File: src/rtl/connect4_pkg.sv
// Shared Connect-4 board constants, cell codes and the dropper state encoding.
// BOARD_CLEAR_EN adds the CLEAR state used by the board-clear feature.
package connect4_pkg;

  localparam int BOARD_BASE = 7;
  localparam int BOARD_COLS = 7;
  localparam int BOARD_ROWS = 6;
  localparam int BOARD_LAST = 48;

  localparam logic [1:0] CELL_EMPTY = 2'b00;
  localparam logic [1:0] CELL_P1    = 2'b01;
  localparam logic [1:0] CELL_P2    = 2'b10;

  typedef enum logic [2:0] {
    ST_IDLE,
    ST_READ,
    ST_WRITE,
    ST_CHECK,
    ST_DONE,
    ST_FAIL
`ifdef BOARD_CLEAR_EN
    , ST_CLEAR
`endif
  } drop_state_t;

  // Address of the bottom-row cell of a column; scanning moves up from here.
  function automatic logic [5:0] bottom_addr(input int base, input int cols,
                                             input int rows, input logic [2:0] col);
    return 6'(base + (rows - 1) * cols) + {3'b000, col};
  endfunction

endpackage

File: src/rtl/piece_dropper_if.sv
// Drop request, win-checker handshake and board RAM port of the piece dropper.
// The dropper is the slave; the game controller / RAM side is the master.
interface piece_dropper_if;
  logic       drop_req;
  logic [2:0] column;
  logic [1:0] player;
  logic       game_over;
  logic [1:0] q;
  logic [5:0] ram_addr;
  logic [1:0] ram_data;
  logic       ram_wren;
  logic       check_start;
  logic       check_complete;
  logic       busy;
  logic       drop_done;
  logic       drop_fail;
  logic [5:0] placed_addr;
  logic       clear_req;
  logic       clear_done;

  modport slave (
    input  drop_req, column, player, game_over, q, check_complete, clear_req,
    output ram_addr, ram_data, ram_wren, check_start, busy, drop_done,
           drop_fail, placed_addr, clear_done
  );

  modport master (
    output drop_req, column, player, game_over, q, check_complete, clear_req,
    input  ram_addr, ram_data, ram_wren, check_start, busy, drop_done,
           drop_fail, placed_addr, clear_done
  );
endinterface

File: src/rtl/ram_read_wait.sv
// Load/count-down timer: done is high in the RD_LAT-th cycle after a load,
// which is the cycle in which the RAM read data is valid.
module ram_read_wait #(
  parameter int RD_LAT = 3
) (
  input  logic clk,
  input  logic resetn,
  input  logic load,
  output logic done
);

  logic [2:0] cnt;

  always_ff @(posedge clk or negedge resetn) begin
    if (!resetn) begin
      cnt <= 3'd0;
    end else if (load) begin
      cnt <= 3'(RD_LAT);
    end else if (cnt != 3'd0) begin
      cnt <= cnt - 3'd1;
    end
  end

  assign done = (cnt == 3'd1);

endmodule

File: src/rtl/piece_dropper.sv
// Connect-4 board writer: scans a column bottom-up for the lowest empty cell,
// writes the player's code, then runs the win checker. Optional BOARD_CLEAR_EN.
module piece_dropper
  import connect4_pkg::*;
#(
  parameter int RD_LAT    = 3,
  parameter int BASE_ADDR = BOARD_BASE,
  parameter int COLS      = BOARD_COLS,
  parameter int ROWS      = BOARD_ROWS
) (
  input  logic           clk,
  input  logic           resetn,
  piece_dropper_if.slave bus
);

  drop_state_t state;
  logic [5:0]  addr;
  logic [2:0]  row;
  logic [1:0]  player_q;
  logic [5:0]  ram_addr_r;
  logic [1:0]  ram_data_r;
  logic        ram_wren_r;
  logic        check_start_r;
  logic        busy_r;
  logic        drop_done_r;
  logic        drop_fail_r;
  logic [5:0]  placed_addr_r;
  logic        clear_go;
  logic        request_ok;
  logic        rd_done;
  logic        rd_load;
  logic        cell_taken;

  assign request_ok = (bus.column <= 3'(COLS - 1)) && !bus.game_over &&
                      ((bus.player == CELL_P1) || (bus.player == CELL_P2));
  assign cell_taken = (bus.q != CELL_EMPTY);

  // The timer is (re)loaded on acceptance and whenever the scan moves one row up.
  assign rd_load = ((state == ST_IDLE) && bus.drop_req && request_ok && !clear_go) ||
                   ((state == ST_READ) && rd_done && cell_taken && (row != 3'd0));

  ram_read_wait #(.RD_LAT(RD_LAT)) u_wait (
    .clk    (clk),
    .resetn (resetn),
    .load   (rd_load),
    .done   (rd_done)
  );

`ifdef BOARD_CLEAR_EN
  logic clear_done_r;
  assign clear_go       = bus.clear_req;
  assign bus.clear_done = clear_done_r;
`else
  logic unused_clear_req;
  assign clear_go         = 1'b0;
  assign unused_clear_req = bus.clear_req;
  assign bus.clear_done   = 1'b0;
`endif

  always_ff @(posedge clk or negedge resetn) begin
    if (!resetn) begin
      state         <= ST_IDLE;
      addr          <= 6'd0;
      row           <= 3'd0;
      player_q      <= CELL_EMPTY;
      ram_addr_r    <= 6'd0;
      ram_data_r    <= CELL_EMPTY;
      ram_wren_r    <= 1'b0;
      check_start_r <= 1'b0;
      busy_r        <= 1'b0;
      drop_done_r   <= 1'b0;
      drop_fail_r   <= 1'b0;
      placed_addr_r <= 6'd0;
`ifdef BOARD_CLEAR_EN
      clear_done_r  <= 1'b0;
`endif
    end else begin
      drop_done_r <= 1'b0;
      drop_fail_r <= 1'b0;
`ifdef BOARD_CLEAR_EN
      clear_done_r <= 1'b0;
`endif
      case (state)
        ST_IDLE: begin
`ifdef BOARD_CLEAR_EN
          if (clear_go) begin
            state      <= ST_CLEAR;
            busy_r     <= 1'b1;
            ram_addr_r <= 6'd0;
            ram_data_r <= CELL_EMPTY;
            ram_wren_r <= 1'b1;
          end else
`endif
          if (bus.drop_req) begin
            busy_r <= 1'b1;
            if (!request_ok) begin
              state       <= ST_FAIL;
              drop_fail_r <= 1'b1;
            end else begin
              state      <= ST_READ;
              player_q   <= bus.player;
              row        <= 3'(ROWS - 1);
              addr       <= bottom_addr(BASE_ADDR, COLS, ROWS, bus.column);
              ram_addr_r <= bottom_addr(BASE_ADDR, COLS, ROWS, bus.column);
            end
          end
        end
        ST_READ: begin
          if (rd_done) begin
            if (!cell_taken) begin
              state      <= ST_WRITE;
              ram_wren_r <= 1'b1;
              ram_data_r <= player_q;
            end else if (row == 3'd0) begin
              state       <= ST_FAIL;
              drop_fail_r <= 1'b1;
              ram_addr_r  <= 6'd0;
            end else begin
              row        <= row - 3'd1;
              addr       <= addr - 6'(COLS);
              ram_addr_r <= addr - 6'(COLS);
            end
          end
        end
        // Port is released here so the win checker can drive the RAM.
        ST_WRITE: begin
          state         <= ST_CHECK;
          ram_wren_r    <= 1'b0;
          ram_data_r    <= CELL_EMPTY;
          ram_addr_r    <= 6'd0;
          placed_addr_r <= addr;
          check_start_r <= 1'b1;
        end
        ST_CHECK: begin
          if (bus.check_complete) begin
            state         <= ST_DONE;
            check_start_r <= 1'b0;
            drop_done_r   <= 1'b1;
          end
        end
        ST_DONE, ST_FAIL: begin
          state  <= ST_IDLE;
          busy_r <= 1'b0;
        end
`ifdef BOARD_CLEAR_EN
        ST_CLEAR: begin
          if (ram_addr_r == 6'(BOARD_LAST)) begin
            state        <= ST_IDLE;
            busy_r       <= 1'b0;
            ram_wren_r   <= 1'b0;
            ram_addr_r   <= 6'd0;
            clear_done_r <= 1'b1;
          end else begin
            ram_addr_r <= ram_addr_r + 6'd1;
          end
        end
`endif
        default: begin
          state <= ST_IDLE;
        end
      endcase
    end
  end

  assign bus.ram_addr    = ram_addr_r;
  assign bus.ram_data    = ram_data_r;
  assign bus.ram_wren    = ram_wren_r;
  assign bus.check_start = check_start_r;
  assign bus.busy        = busy_r;
  assign bus.drop_done   = drop_done_r;
  assign bus.drop_fail   = drop_fail_r;
  assign bus.placed_addr = placed_addr_r;

endmodule
File: src/flat_wrapper.sv
// flat-port wrapper written by rule: the top's interface ports become plain ports
module piece_dropper_flat import connect4_pkg::*;
#(
  parameter int RD_LAT    = 3,
  parameter int BASE_ADDR = BOARD_BASE,
  parameter int COLS      = BOARD_COLS,
  parameter int ROWS      = BOARD_ROWS
)
  (clk, resetn, bus_drop_req, bus_column, bus_player, bus_game_over, bus_q, bus_check_complete, bus_clear_req, bus_ram_addr, bus_ram_data, bus_ram_wren, bus_check_start, bus_busy, bus_drop_done, bus_drop_fail, bus_placed_addr, bus_clear_done);
  piece_dropper_if bus_i ();
  input  logic clk;
  input  logic resetn;
  input wire logic [$bits(bus_i.drop_req)-1:0] bus_drop_req;
  input wire logic [$bits(bus_i.column)-1:0] bus_column;
  input wire logic [$bits(bus_i.player)-1:0] bus_player;
  input wire logic [$bits(bus_i.game_over)-1:0] bus_game_over;
  input wire logic [$bits(bus_i.q)-1:0] bus_q;
  input wire logic [$bits(bus_i.check_complete)-1:0] bus_check_complete;
  input wire logic [$bits(bus_i.clear_req)-1:0] bus_clear_req;
  output wire logic [$bits(bus_i.ram_addr)-1:0] bus_ram_addr;
  output wire logic [$bits(bus_i.ram_data)-1:0] bus_ram_data;
  output wire logic [$bits(bus_i.ram_wren)-1:0] bus_ram_wren;
  output wire logic [$bits(bus_i.check_start)-1:0] bus_check_start;
  output wire logic [$bits(bus_i.busy)-1:0] bus_busy;
  output wire logic [$bits(bus_i.drop_done)-1:0] bus_drop_done;
  output wire logic [$bits(bus_i.drop_fail)-1:0] bus_drop_fail;
  output wire logic [$bits(bus_i.placed_addr)-1:0] bus_placed_addr;
  output wire logic [$bits(bus_i.clear_done)-1:0] bus_clear_done;
  assign bus_i.drop_req = bus_drop_req;
  assign bus_i.column = bus_column;
  assign bus_i.player = bus_player;
  assign bus_i.game_over = bus_game_over;
  assign bus_i.q = bus_q;
  assign bus_i.check_complete = bus_check_complete;
  assign bus_i.clear_req = bus_clear_req;
  assign bus_ram_addr = bus_i.ram_addr;
  assign bus_ram_data = bus_i.ram_data;
  assign bus_ram_wren = bus_i.ram_wren;
  assign bus_check_start = bus_i.check_start;
  assign bus_busy = bus_i.busy;
  assign bus_drop_done = bus_i.drop_done;
  assign bus_drop_fail = bus_i.drop_fail;
  assign bus_placed_addr = bus_i.placed_addr;
  assign bus_clear_done = bus_i.clear_done;
  piece_dropper #(.RD_LAT(RD_LAT), .BASE_ADDR(BASE_ADDR), .COLS(COLS), .ROWS(ROWS)) u_core (.clk(clk), .resetn(resetn), .bus(bus_i));
endmodule
File: config.mk
export PLATFORM = asap7
export DESIGN_NAME = piece_dropper_flat
export DESIGN_NICKNAME = d
export VERILOG_FILES = /design/src/rtl/connect4_pkg.sv /design/src/rtl/piece_dropper_if.sv /design/src/rtl/ram_read_wait.sv /design/src/rtl/piece_dropper.sv /design/src/flat_wrapper.sv
export SDC_FILE = /design/constraint.sdc
export NUM_CORES = 1
export LEC_CHECK = 0
export ABC_AREA = 1
export BUFFER_PORTS_ARGS = -buffer_cell BUFx4_ASAP7_75t_R
export CORE_ASPECT_RATIO = 2
export CORE_MARGIN = 1.5
export CORE_UTILIZATION = 44
export CORNER = TC
export CTS_BUF_LIST = BUFx4_ASAP7_75t_R
export CTS_CLUSTER_DIAMETER = 8
export DETAILED_ROUTE_END_ITERATION = 8
export PLACE_DENSITY = 0.69
export SLEW_MARGIN = 20
export SYNTH_ARGS = -nofsm -noshare
export SYNTH_HDL_FRONTEND = slang
export SYNTH_SLANG_ARGS = --single-unit
File: constraint.sdc
# times in ps, capacitances in fF
create_clock -name clk -period 350 [get_ports clk]
set_clock_uncertainty 5 [all_clocks]
set_input_delay 52.5 -clock clk [delete_from_list [all_inputs] [get_ports clk]]
set_output_delay 52.5 -clock clk [all_outputs]
set_load 0.5 [all_outputs]
Word-level counts from Yosys, hierarchy flattened
Index checks and enable logic that the tools add are counted.
{"block": "op_classes", "add_sub_neg": 4, "multipliers": 0, "div_mod_pow": 0, "order_cmp": 1, "n_eq_ne": 16, "n_shift": 0, "mux": 43, "bitwise_logic": 0, "n_reduce_logical": 29}
{"op": "$mux 6", "n": 8}
{"op": "$mux 3", "n": 13}
{"op": "$pmux 6 s3", "n": 1}
{"op": "$pmux 3 s4", "n": 1}
{"op": "$pmux 6 s2", "n": 1}
{"op": "$reduce_bool 2->1", "n": 6}
{"op": "$mux 1", "n": 11}
{"op": "$reduce_bool 3->1", "n": 3}
{"op": "$ne 2x2->1 const B", "n": 4}
{"op": "$pmux 1 s2", "n": 4}
{"op": "$logic_and 1x1->1", "n": 7}
{"op": "$add 6x3->6 const A", "n": 1}
{"op": "$eq 3x1->1 const B", "n": 2}
{"op": "$eq 3x2->1 const B", "n": 2}
{"op": "$eq 3x3->1 const B", "n": 2}
{"op": "$logic_not 3->1", "n": 2}
{"op": "$ne 2x1->1 const B", "n": 3}
{"op": "$pmux 3 s2", "n": 1}
{"op": "$reduce_and 3->1", "n": 2}
{"op": "$reduce_and 6->1", "n": 1}
{"op": "$sub 3x1->3 const B", "n": 2}
{"op": "$sub 6x3->6 const B", "n": 1}
{"op": "$reduce_and 5->1", "n": 1}
{"op": "$mux 2", "n": 2}
{"op": "other kinds (10)", "n": 12}
{"block": "totals", "register_bits": 36, "latch_bits": 0, "ram_bits": 0, "rom_bits": 0, "input_bits": 13, "output_inout_bits": 20, "wordCells": 106, "n_memories": 0}

Logic depth before layout (Yosys ltp)
Gate-level depths: netlist of the first run.
{"block": "logic_depth", "word_depth": 6, "depth_mapped": 9, "depth_no_buf": 8}

Cells and area by module
From an unflattened synthesis of the first run, not the netlist that was laid out.
{"block": "unflattened", "cells_unflattened": 224, "hier_area_um2": 31.362}
{"mod": "piece_dropper", "n_inst": 1, "cells_each": 210, "area_each_um2": 29.160, "seq_area_each_um2": 12.510}
{"mod": "ram_read_wait", "n_inst": 1, "cells_each": 14, "area_each_um2": 2.202, "seq_area_each_um2": 1.137}

Worst setup path after synthesis of the first run
No wires, ideal clock.
{"block": "synth_path", "path_type": "register -> register", "startpoint": "register u_core.state[0]", "endpoint": "register u_core.ram_addr_r[2] (netlist: u_core.bus.ram_addr[2])", "setup_time_ps": 26.9, "arrival_time_ps": 262.1, "t_required_ps": 318.1, "setup_slack_ps": 56.0, "stages_incl_launch_ff": 9, "n_path_buf": 1, "period_less_slack_ps": 294.0, "path_cell_list": "DFFASRHQNx1 NAND2x1 NOR2x2 NAND2x2 NAND2x2 NOR2x2 NAND2x2 BUFx12f OAI21x1"}
{"block": "synth_via", "elab_chain_len": 3, "elab_cells_between_ends": 10, "classes_between": "eq/ne (6); mux (1); reduce/logical (3)"}
{"element": "start: declaration", "line_no": "piece_dropper.sv:16", "text": "drop_state_t state;"}
{"element": "start signal: assignment", "line_no": "piece_dropper.sv:62", "text": "state <= ST_IDLE;"}
{"element": "start signal: assignment", "line_no": "piece_dropper.sv:97", "text": "state <= ST_FAIL;"}
{"element": "start signal: assignment", "line_no": "piece_dropper.sv:100", "text": "state <= ST_READ;"}
{"element": "$eq 3x1->1, or another cell as far along", "line_no": "piece_dropper.sv:83", "text": "case (state)"}
{"element": "$ne 2x1->1 (no source line), or another cell as far along"}
{"element": "$reduce_and 5->1 (no source line)"}
{"element": "end signal: assignment", "line_no": "piece_dropper.sv:104", "text": "ram_addr_r <= bottom_addr(BASE_ADDR, COLS, ROWS, bus.column);"}
{"element": "end signal: assignment", "line_no": "piece_dropper.sv:121", "text": "ram_addr_r <= addr - 6'(COLS);"}
{"element": "end: declaration", "line_no": "piece_dropper.sv:20", "text": "logic [5:0] ram_addr_r;"}
Several ways; a longest one is shown, not always the timed one.
A chain may end at the register's enable or synchronous reset.

Worst setup path after layout of the first run
{"block": "layout_path", "startpoint": "register u_core.state[2]", "endpoint": "register u_core.u_wait.cnt[2]"}
{"block": "layout_via", "elab_chain_len": 6, "elab_cells_between_ends": 10, "classes_between": "eq/ne (1); mux (1); reduce/logical (8)"}
{"element": "$eq 3x1->1", "line_no": "piece_dropper.sv:40", "text": "((state == ST_READ) && rd_done && cell_taken && (row != 3'd0));"}
{"element": "$logic_and 1x1->1 (3 in a row)", "line_no": "piece_dropper.sv:40"}
{"element": "$logic_or 1x1->1 (*)", "line_no": "piece_dropper.sv:39", "text": "assign rd_load = ((state == ST_IDLE) && bus.drop_req && request_ok && !clear_go) ||"}
{"element": "$mux 3 / $reduce_bool 2->1 (equally long branches)"}
{"element": "end signal: assignment", "line_no": "ram_read_wait.sv:18", "text": "cnt <= 3'(RD_LAT);"}
{"element": "end signal: assignment", "line_no": "ram_read_wait.sv:20", "text": "cnt <= cnt - 3'd1;"}
{"element": "end: declaration", "line_no": "ram_read_wait.sv:12", "text": "logic [2:0] cnt;"}
Mark *: on every way between the ends. The rest lies on a longest branch, timed or not.

==> summary.txt, run 1 <==
Power and ir drop
  – Net Sw Frac: approximately 46%
  – Pwr Density: just over 20000 mW/mm^2
  – Tot Pwr: about 0.0008 W
  – Gate power share: approximately three fifths
  – Register share of total power: 28.9%
  – Leak Pwr: about 25 nW
  – Psw: between 0.0003 and 0.0004 W
  – Internal power: roughly 0.00044 W
  – Clk pwr share: roughly a tenth
  – Peak supply drop: ~4200 uV

Clocking
  – Clock slew at reported path FFs: ~21 ps
  – CTS H-Tree Depth: 2
  – CTS tree: done
  – Clock Latency Late Sink: between 50 and 60 ps
  – Post-CTS setup buffer count: 0
  – Hold_buf cts: 0
  – Maximum buffer depth of the clock tree: 2
  – Clock root buffer: BUFx4
  – CTS sink cnt: 36
  – PostCTS Resize Cnt: 0
  – Num CTS Buffers: 5

STA
  – Max_slew headroom: 68.3%
  – Final setup vio count: 0
  – Worst slew pin tran: ~100 ps
  – Period minus WS final: around 300 ps
  – RSZ-0062 raised after global routing: no
  – Fmax: about 3300 MHz
  – Final Cycle Share: 85.8%
  – Min Hold Slack: roughly 3.1 ps
  – Final setup TNS: 0 ps
  – Slew Limit Fails: 0
  – Final Hold Violating Endpoints: 0

Global routing
  – GRT Resource Usage Total: 5.52%
  – Number of global-route vias before repair: 2011
  – Largest net degree at the start of global routing: 37
  – First-pass GRT wire length: between 900 and 1000 um
  – Overflow after GRT: 0

Worst setup path
  – Largest stage delay, worst path: between 80 and 90 ps
  – CP Cell Sequence: NAND2x1 > NOR2x2 > NAND2x2 > NAND2x2 > NOR2x2 > NAND2x2 > AND2x2
  – CP arrival: about 330 ps
  – CP endpoint kind: flop
  – Crit Path Class: flop to flop
  – CP max FO: 14
  – CP required: 383 ps
  – Critical Path Start: u_core.state[2]$_DFFE_PN0P_
  – Reg-to-Reg End: u_core.u_wait.cnt[2]$_DFFE_PN0P_
  – FF-to-FF Start: u_core.state[2]$_DFFE_PN0P_
  – Reg2reg path depth: 7
  – CP bufs+invs: 0
  – Crit-path slowest cell: DFFASRHQNx1
  – Reg2Reg Setup Slack: 50 ps
  – CP most frequent cell: NAND2x2
  – Setup crit start kind: flop
  – CP top delay family: simple AND/OR/NAND/NOR gates

Cells and area
  – Share of cells above drive strength 1: a little under a quarter
  – Filler cell count: around 390
  – Register area: 13.6 um^2
  – Nets: between 300 and 400
  – Layout area overhead: 25.0%
  – Multi-input logic area: 15.5 um^2
  – Antenna Cells: 0
  – Final Instance Area: 39.9 um^2
  – Final non-filler cell total: 395

Route
  – Final WL: ~550 um
  – M2 WL: around 170 um
  – M4 wire length: 36 um
  – Residual DRC count: 0
  – Post-route ant nets: 0
  – WL/cell: roughly 1.4 um
  – M3 routed WL: about 310 um
  – Drt first pass iters: 4
  – Total number of vias: roughly 2000
  – Vias per Instance: a little over 5
  – DR iter-0 viols: 31

Synthesis
  – Synth Instances: roughly 230
  – Post-synthesis sequential area ratio: a little over two fifths
  – Post-Syn Area: between 30 and 40 um^2
  – Warnings, synthesis: 1
  – Syn Area/Cell: ~0.14 um^2
  – Area leader, netlist: DFFASRHQNx1
  – Synth Register Bits: 36
  – Dominant cells by area after synthesis: DFFASRHQNx1, OAI21x1, NAND2x1
  – Top-area cell type share of the netlist area: between 40 and 50%
  – Distinct cells, synth: 28

Die
  – Die area: between 100 and 150 um^2
  – Starting Density: roughly 45%
  – Core Area: around 71 um^2
  – Boundary Pins: 33
  – Die Ht: approximately 15 um
  – Width of the die: about 9.0 um
  – Cell Rows: 44

Placement
  – Port Buffers: 30
  – DP Cell Count: 387
  – Detailed Place HPWL: 452 um
  – Dpl cell area: just under 40 um^2
  – Routability-driven placement congestion ratio: just under 0.5

Min path
  – Type of the tightest min-delay check: input pin to async pin

Outcome
  – Status: finished, final reports clean

Job
  – Max-cap violation count: 0
## power groups by stage
| stage | combinational [W] | sequential [W] | clock [W] |
|---|---|---|---|
| 2_1_floorplan | 0.000413 | 0.000234 | 0 |
| 3_3_place_gp | 0.000504 | 0.000239 | 0 |
| 3_5_place_dp | 0.000507 | 0.000240 | 0 |
| 4_1_cts | 0.000509 | 0.000236 | 0.0000775 |
| 5_1_grt | 0.000534 | 0.000240 | 0.0000813 |
| 6_report | 0.000503 | 0.000236 | 0.0000758 |
## cells by family (layout without fill, tap and decap cells)
kind of cell	after synthesis	in the layout	share of synthesized area, %
AOI/OAI and AO/OA	62	62	21.2
xor gates and xnor gates	3	3	1.51
buffers and inverters	50	91	8.40
DFF	36	36	42.7
other	2	37	0.274
and+or+nand+nor	78	78	25.9
## cell usage after synthesis (all sizes together)
library cell,number
OA21,3
OAI21,32
OR4,1
NAND3,8
AOI22,1
DFFASRHQN,36
AND2,6
OR2,1
TIELO,1
NOR3,1
AND3,1
TIEHI,1
AOI211,1
AO32,1
NAND2,32
BUF,5
INV,45
XOR2,3
AO21,17
OR3,2
NOR2,26
AOI21,7
## metal layers
metal	up-vias	part of all wire [%]	GRT usage, %
M7	-	0	0
M6	0	0	0
M5	0	3.5	2.24
M4	24	6.6	1.89
M3	67	58	12.3
M2	1109	32	10.2
M1	832	-	-
## flip-flops by register name (all words and copies together) (netlist names)
register                cells
u_core.addr                 6
u_core.bus.placed_addr      6
u_core.bus.ram_addr         6
u_core.row                  3
u_core.state                3
u_core.u_wait.cnt           3
u_core.bus.ram_data         2
u_core.player_q             2
u_core.bus.busy             1
u_core.bus.check_start      1
u_core.bus.drop_done        1
u_core.bus.drop_fail        1
u_core.bus.ram_wren         1
## worst max path at each step
stage                     cells past startpoint                            endpoint
after floorplan                               8  u_core.bus.ram_addr[2]$_DFFE_PN0P_
after global placement                        7    u_core.u_wait.cnt[2]$_DFFE_PN0P_
after detailed placement                      7    u_core.u_wait.cnt[2]$_DFFE_PN0P_
after CTS                                     7    u_core.u_wait.cnt[2]$_DFFE_PN0P_
after global routing                          7    u_core.u_wait.cnt[2]$_DFFE_PN0P_
final                                         7    u_core.u_wait.cnt[2]$_DFFE_PN0P_
## cell usage in the layout, fill, tap and decap left out, drive strengths merged
| cell | synthesis | layout |
|---|---|---|
| AND2 | 6 | 6 |
| AND3 | 1 | 1 |
| AO21 | 17 | 17 |
| AO32 | 1 | 1 |
| AOI21 | 7 | 7 |
| AOI211 | 1 | 1 |
| AOI22 | 1 | 1 |
| BUF | 5 | 45 |
| DFFASRHQN | 36 | 36 |
| INV | 45 | 46 |
| NAND2 | 32 | 32 |
| NAND3 | 8 | 8 |
| NOR2 | 26 | 26 |
| NOR3 | 1 | 1 |
| OA21 | 3 | 3 |
| OAI21 | 32 | 32 |
| OR2 | 1 | 1 |
| OR3 | 2 | 2 |
| OR4 | 1 | 1 |
| TIEHI | 1 | 36 |
| TIELO | 1 | 1 |
| XOR2 | 3 | 3 |
## layout make-up
class	instances	share of cell area, %
Clock inverter	1	0.146
Sequential cell	36	34.2
Tap cell	88	6.43
Tie cell	37	4.05
Inverter	45	4.97
Timing Repair Buffer	38	9.57
Multi-Input combinational cell	143	38.9
Clock buffer	7	1.79
## metrics by stage
step                      utilization, %  setup WS [ps]
final                               56.1           49.6
after global routing                56.1           39.0
after CTS                           56.1           49.3
after detailed placement            55.0           53.5
after global placement              55.0           55.0
after floorplan                        -           56.0
No activity file was read; power rests on OpenSTA's default activity.
==> run 2, diff against run 1 <==
--- a/config.mk
+++ b/config.mk
@@ -18,4 +18,6 @@
 export SLEW_MARGIN = 20
 export SYNTH_ARGS = -nofsm -noshare
 export SYNTH_HDL_FRONTEND = slang
+export SYNTH_HIERARCHICAL = 1
+export SYNTH_MINIMUM_KEEP_SIZE = 0
 export SYNTH_SLANG_ARGS = --single-unit
==> summary.txt, run 2 <==
Outcome
  – Status: finished, final reports clean

Clocking
  – Clock root buffer: BUFx4
  – Clock slew at reported path FFs: 23 ps (+2 ps)
  – Hold_buf cts: 0 (unchanged)
  – Maximum buffer depth of the clock tree: 2 (unchanged)
  – PostCTS Resize Cnt: 0 (unchanged)
  – Post-CTS setup buffer count: 0 (unchanged)
  – CTS sink cnt: 36 (unchanged)
  – CTS tree: done
  – CTS H-Tree Depth: 2 (unchanged)
  – Num CTS Buffers: 5 (unchanged)
  – Clock Latency Late Sink: 56 ps (about the same)

Worst setup path
  – CP required: 383 ps (about the same)
  – Crit Path Class: flop to flop
  – Reg2Reg Setup Slack: 53 ps (+4 ps)
  – CP endpoint kind: flop
  – CP arrival: 329 ps (-4 ps)
  – CP max FO: 12 (-2)
  – Setup crit start kind: flop

STA
  – Slew Limit Fails: 0 (unchanged)
  – Final Cycle Share: 84.7% (-1.1 points)
  – Final Hold Violating Endpoints: 0 (unchanged)
  – RSZ-0062 raised after global routing: no
  – Fmax: 3370 MHz (+1.3%)
  – Period minus WS final: 297 ps (-3.90 ps)
  – Final setup TNS: 0 ps (unchanged)
  – Final setup vio count: 0 (unchanged)
  – Min Hold Slack: 3.53 ps (+0.470 ps)
  – Worst slew pin tran: 89.8 ps (-11.6 ps)
  – Max_slew headroom: 71.9% (+3.6 points)
  – Final worst slack: 53.5 ps (+3.90 ps)

Route
  – WL/cell: 1.45 um (+5.4%)
  – Post-route ant nets: 0 (unchanged)
  – Vias per Instance: 5.09 (-0.97%)
  – Drt first pass iters: 3 (-1)
  – Total number of vias: 1941 (-4.5%)
  – Final WL: 554 um (+1.7%)
  – DR iter-0 viols: 30 (-3.2%)
  – Residual DRC count: 0 (unchanged)

Cells and area
  – Layout area overhead: 24.5%
  – Share of cells above drive strength 1: 23.1% (-0.40 points)
  – Antenna Cells: 0 (unchanged)
  – Final Instance Area: 39.0 um^2 (-2.2%)
  – Most frequent cells in the layout: INVx1, DFFASRHQNx1, TIEHIx1
  – Nets: 307 (-3.8%)
  – Commonest non-fill, non-tap cell in the layout: INVx1

Power and ir drop
  – Internal power: 0.000340 W (-22%)
  – Gate power share: 55.8% (-5.9 points)
  – Peak supply drop: 3380 uV (-19%)
  – Pwr Density: 15900 mW/mm^2 (-22%)
  – Net Sw Frac: 45.3% (-0.89 points)
  – Register share of total power: 32.6% (+3.7 points)
  – Leak Pwr: 26.5 nW (+6.1%)
  – Clk pwr share: 11.6% (+2.3 points)
  – Tot Pwr: 0.000621 W (-24%)
  – Psw: 0.000281 W (-25%)

Global routing
  – Largest net degree at the start of global routing: 37 (unchanged)
  – Number of global-route vias before repair: 2032 (+1.0%)
  – First-pass GRT wire length: 950 um (+0.85%)
  – GRT Resource Usage Total: 5.67% (+0.15 points)
  – Overflow after GRT: 0 (unchanged)

Synthesis
  – Primary FF master, synth: DFFASRHQNx1
  – Warnings, synthesis: 34 (+33)
  – Compound-cell area share of the yosys netlist: 16.9% (-4.3 points)
  – Async SR Flop Fraction: 100% (unchanged)
  – Area leader, netlist: DFFASRHQNx1
  – Dominant cells by area after synthesis: DFFASRHQNx1, OAI21x1, NAND3x1
  – Largest family of logic cells by synthesized area: simple AND/OR/NAND/NOR gates
  – Post-Syn Area: 31.4 um^2 (-1.8%)
  – Adder-cell share of the synthesized area: 0% (unchanged)
  – Top cells by count, synth: INVx1, DFFASRHQNx1, NAND2x1
  – Distinct cells, synth: 31 (+11%)
  – Post-synthesis sequential area ratio: 43.5% (+0.79 points)
  – Synth Instances: 224 (-3.0%)
  – Post-synthesis xor/xnor area fraction: 2.05% (+0.54 points)
  – Syn Area/Cell: 0.140 um^2 (+1.2%)
  – Top-area cell type share of the netlist area: 43.5% (+0.79 points)
  – Post-synthesis simple-gate area fraction: 28.4% (+2.5 points)
  – Synth Register Bits: 36 (unchanged)
  – Most common cell in the netlist: INVx1

Job
  – Max-cap violation count: 0 (unchanged)

Die
  – Boundary Pins: 33 (unchanged)
  – Die area: 134 um^2 (-1.4%)
  – Width of the die: 8.97 um (-0.62%)
  – Core Area: 69.0 um^2 (-3.2%)
  – Die Ht: 14.9 um (-0.74%)
  – Cell Rows: 43 (-2.3%)
  – Starting Density: 45.5% (+0.62 points)

Placement
  – Detailed Place HPWL: 448 um (-1.0%)
  – Dpl cell area: 38.3 um^2 (-2.2%)
  – Dpl ws: 51.7 ps (-1.78 ps)
  – Port Buffers: 30 (unchanged)
  – Routability-driven placement congestion ratio: 0.505 (+1.6%)

Min path
  – Type of the tightest min-delay check: input pin to async pin
run 2: through the flow:
step                      utilization (%)  instances
after global placement               55.6        373
final                                56.6        381
after detailed placement             55.6        373
after floorplan                         -        258
after CTS                            56.6        381
after global routing                 56.6        381
run 2: power by group through the flow:
stage | clock (W) | combinational [W] | sequential, W
2_1_floorplan | 0 | 0.000281 | 0.000202
3_3_place_gp | 0 | 0.000346 | 0.000205
3_5_place_dp | 0 | 0.000349 | 0.000206
4_1_cts | 0.0000741 | 0.000351 | 0.000203
5_1_grt | 0.0000778 | 0.000368 | 0.000206
6_report | 0.0000722 | 0.000347 | 0.000202
run 2: kinds of logic after synthesis:
| group | count (synthesis) |
|---|---|
| simple gates | 77 |
| buf+inv | 56 |
| compound gates | 48 |
| flops | 36 |
| xor+xnor | 4 |
| other cells | 3 |
run 2: final timing paths:
kind	end	cells past startpoint	from
worst max-delay path	u_core/player_q[1]$_DFFE_PN0P_	7	u_core/state[0]$_DFFE_PN0P_
worst min-delay path	u_core/bus.ram_addr[3]$_DFFE_PN0P_	1	resetn
worst max register to register	u_core/player_q[1]$_DFFE_PN0P_	7	u_core/state[0]$_DFFE_PN0P_
worst min register to register	u_core/bus.ram_data[1]$_DFFE_PN0P_	1	u_core/bus.ram_data[1]$_DFFE_PN0P_
max in group asynchronous	u_core/bus.ram_wren$_DFFE_PN0P_	1	resetn
min in group clk	u_core/bus.drop_done$_DFF_PN0_	2	bus_check_complete
run 2: worst max-delay path: stages (launching register included):
cell	delay, ps
DFFASRHQNx1	89
NAND2x2	33
NOR2x2	22
AND2x2	30
NAND2x2	17
BUFx3	40
NOR2x1	24
AOI21x1	15
run 2: cell type report:
class                      instances  area (um^2)
fill                             427         29.9
multi-input combinational        129         14.8
sequential                        36         13.6
timing repair buffer              34         3.41
tap                               86         2.51
inverter                          51         2.30
tie                               37         1.62
clock buffer                       5        0.510
clock inverter                     3        0.219
run 2: per-layer routing:
metal / GRT usage, % / part of all wire, % / vias to the layer above / routed length (um)
M7: 0 / 0 / - / 0
M6: 0 / 0 / 0 / 0
M5: 2.44 / 4.0 / 0 / 22
M4: 1.94 / 6.0 / 21 / 33
M3: 13.2 / 59 / 67 / 326
M2: 9.60 / 31 / 1066 / 171
M1: - / - / 787 / -
==> run 3, diff against run 2 <==
--- a/config.mk
+++ b/config.mk
@@ -14,7 +14,7 @@
 export CTS_BUF_LIST = BUFx4_ASAP7_75t_R
 export CTS_CLUSTER_DIAMETER = 8
 export DETAILED_ROUTE_END_ITERATION = 8
-export PLACE_DENSITY = 0.69
+export PLACE_DENSITY = 0.72
 export SLEW_MARGIN = 20
 export SYNTH_ARGS = -nofsm -noshare
 export SYNTH_HDL_FRONTEND = slang
==> constraint.sdc (replaced) <==
# times in ps, capacitances in fF
create_clock -name clk -period 250 [get_ports clk]
set_clock_uncertainty 5 [all_clocks]
set_input_delay 37.5 -clock clk [delete_from_list [all_inputs] [get_ports clk]]
set_output_delay 37.5 -clock clk [all_outputs]
set_load 0.5 [all_outputs]
==> summary.txt, run 3 (same netlist as run 2, synthesis figures left out) <==
Outcome
  – Failing checks: negative setup slack
  – Status: finished, violations left

Route
  – Residual DRC count: 0 (unchanged)
  – Drt first pass iters: 4 (+1)
  – Total number of vias: 2063 (+6.3%)
  – Vias per Instance: 4.98 (-2.2%)
  – WL/cell: 1.35 um (-7.0%)
  – Post-route ant nets: 0 (unchanged)
  – Final WL: 560 um (+1.1%)
  – DR iter-0 viols: 34 (+13%)

Cells and area
  – Multi-input logic area: 15.1 um^2 (+2.0%)
  – Nets: 340 (+11%)
  – Most frequent cells in the layout: INVx1, DFFASRHQNx1, TIEHIx1
  – Final non-filler cell total: 414 (+8.7%)
  – Filler cell count: 390 (-8.7%)
  – Commonest non-fill, non-tap cell in the layout: INVx1
  – Layout area overhead: 36.2%
  – Final Instance Area: 42.7 um^2 (+9.4%)
  – Share of cells above drive strength 1: 32.6% (+9.6 points)
  – Antenna Cells: 0 (unchanged)
  – Register area: 13.6 um^2 (unchanged)

STA
  – Final setup TNS: -41.5 ps (-41.5 ps)
  – Final worst slack: -5.03 ps (-58.5 ps)
  – Slew Limit Fails: 0 (unchanged)
  – Fmax: 3920 MHz (+16%)
  – Final Hold Violating Endpoints: 0 (unchanged)
  – Final Cycle Share: 102% (+17 points)
  – RSZ-0062 raised after global routing: yes
  – Min Hold Slack: 2.46 ps (-1.06 ps)
  – Period minus WS final: 255 ps (-41.5 ps)
  – Final setup vio count: 15 (+15)
  – Worst slew pin tran: 89.3 ps (-0.483 ps)
  – Max_slew headroom: 72.1% (+0.15 points)

Worst setup path
  – CP required: 297 ps (-86 ps)
  – CP arrival: 302 ps (-27 ps)
  – Crit-path slowest cell: DFFASRHQNx1
  – Crit Path Class: flop to flop
  – Reg2Reg Setup Slack: -5 ps (-59 ps)
  – Setup crit start kind: flop
  – Largest stage delay, worst path: 82 ps (-7 ps)
  – CP max FO: 5 (-7)
  – Reg-to-Reg End: u_core/bus.ram_addr[2]$_DFFE_PN0P_
  – CP Cell Sequence: NAND2x2 > NOR2x2 > AND2x4 > NAND2x2 > NAND2x2 > BUFx6f > NAND2x2 > NAND2x1
  – FF-to-FF Start: u_core/state[2]$_DFFE_PN0P_
  – CP most frequent cell: NAND2x2
  – Reg2reg path depth: 8 (+1)
  – CP endpoint kind: flop
  – Critical Path Start: u_core/state[2]$_DFFE_PN0P_
  – Setup crit end: u_core/bus.ram_addr[2]$_DFFE_PN0P_

Global routing
  – Overflow after GRT: 0 (unchanged)
  – Largest net degree at the start of global routing: 37 (unchanged)
  – First-pass GRT wire length: 946 um (-0.42%)
  – GRT Resource Usage Total: 5.59% (-0.076 points)
  – Number of global-route vias before repair: 2127 (+4.7%)

Die
  – Die area: 134 um^2 (unchanged)
  – Starting Density: 45.5% (unchanged)
  – Cell Rows: 43 (unchanged)
  – Core Area: 69.0 um^2 (unchanged)
  – Boundary Pins: 33 (unchanged)
  – Die Ht: 14.9 um (unchanged)
  – Width of the die: 8.97 um (unchanged)

Power and ir drop
  – Pwr Density: 22700 mW/mm^2 (+42%)
  – Leak Pwr: 33.4 nW (+26%)
  – Peak supply drop: 5410 uV (+60%)

Clocking
  – Clock slew at reported path FFs: 23 ps (about the same)
  – Num CTS Buffers: 5 (unchanged)
  – Maximum buffer depth of the clock tree: 2 (unchanged)
  – CTS H-Tree Depth: 2 (unchanged)
  – Clock Latency Late Sink: 56 ps (about the same)
  – CTS sink cnt: 36 (unchanged)
  – CTS tree: done
  – Clock root buffer: BUFx4

Placement
  – Port Buffers: 30 (unchanged)
  – Detailed Place HPWL: 459 um (+2.5%)
  – DP Cell Count: 401 (+7.5%)
  – Routability-driven placement congestion ratio: 0.497 (-1.5%)
  – Dpl cell area: 41.2 um^2 (+7.6%)

Min path
  – Type of the tightest min-delay check: input pin to async pin

Job
  – Max-cap violation count: 0 (unchanged)
==> run 3: cell types whose count changed in the layout (fill, tap and decap cells not counted), moves of 2 or more <==
cell	previous run	this run
BUFx3	4	27
BUFx6f	0	8
BUFx2	0	2
INVx1	48	46
NAND2x1	23	21
NAND2x2	10	12
NOR2x1	17	15
NOR2x2	1	3
==> run 3: per-stage QoR <==
step	util [%]	total power, W	worst slack, ps
after detailed placement	59.8	0.000855	-12.2
after global placement	59.8	0.000850	-6.09
after global routing	61.9	0.00101	-14.2
after floorplan	-	0.000687	-28.0
final	61.9	0.000968	-5.03
after CTS	61.6	0.000970	-5.63
==> run 3: worst min path at each step <==
stage / from / end / slack [ps] / depth (start not counted)
2_1_floorplan: resetn / u_core/addr[0]$_DFFE_PN0P_ / 11 / 0
3_3_place_gp: u_core/bus.ram_data[1]$_DFFE_PN0P_ / u_core/bus.ram_data[1]$_DFFE_PN0P_ / 52 / 1
3_5_place_dp: u_core/bus.ram_data[1]$_DFFE_PN0P_ / u_core/bus.ram_data[1]$_DFFE_PN0P_ / 52 / 1
4_1_cts: bus_check_complete / u_core/bus.drop_done$_DFF_PN0_ / 0.4 / 2
5_1_grt: resetn / u_core/bus.ram_addr[2]$_DFFE_PN0P_ / 1 / 2
6_report: resetn / u_core/bus.ram_addr[1]$_DFFE_PN0P_ / 2 / 2
==> run 3: layout make-up <==
cell class	instances	share of cell area (%)
Clock inverter	3	0.512
Inverter	51	5.50
Tie cell	37	3.79
Timing Repair Buffer	67	15.8
Sequential cell	36	32.0
Tap cell	86	5.87
Clock buffer	5	1.19
Multi-Input combinational cell	129	35.4
==> run 3: critical path, delay by kind of cell, from the launching register on <==
family	cells	cell delay (ps)
and+or+nand+nor	7	134
buffers and inverters	1	24
DFF	1	82
==> run 3: metal layers <==
layer | GRT usage, % | wire length [um] | up-vias
M7 | 0 | 0 | -
M6 | 0 | 0 | 0
M5 | 2.53 | 21 | 0
M4 | 1.94 | 30 | 26
M3 | 12.7 | 329 | 65
M2 | 9.75 | 178 | 1119
M1 | - | - | 853
==> run 3: what timing repair did <==
item	in CTS	in global routing
gates cloned	1	0
endpoints found under the setup margin	18	23
hold buffers	1	1
setup buffers	2	0
hold endpoints to repair	36	1
gates resized for setup	5	4
pin swaps	5	2
==> run 3: report_power, final <==
part / leakage, nW / internal (W) / switching, W / total, W
registers: 5.63 / 0.000233 / 0.0000419 / 0.000275
clock network: 0.827 / 0.0000407 / 0.0000593 / 0.000100
logic: 26.9 / 0.000278 / 0.000315 / 0.000593
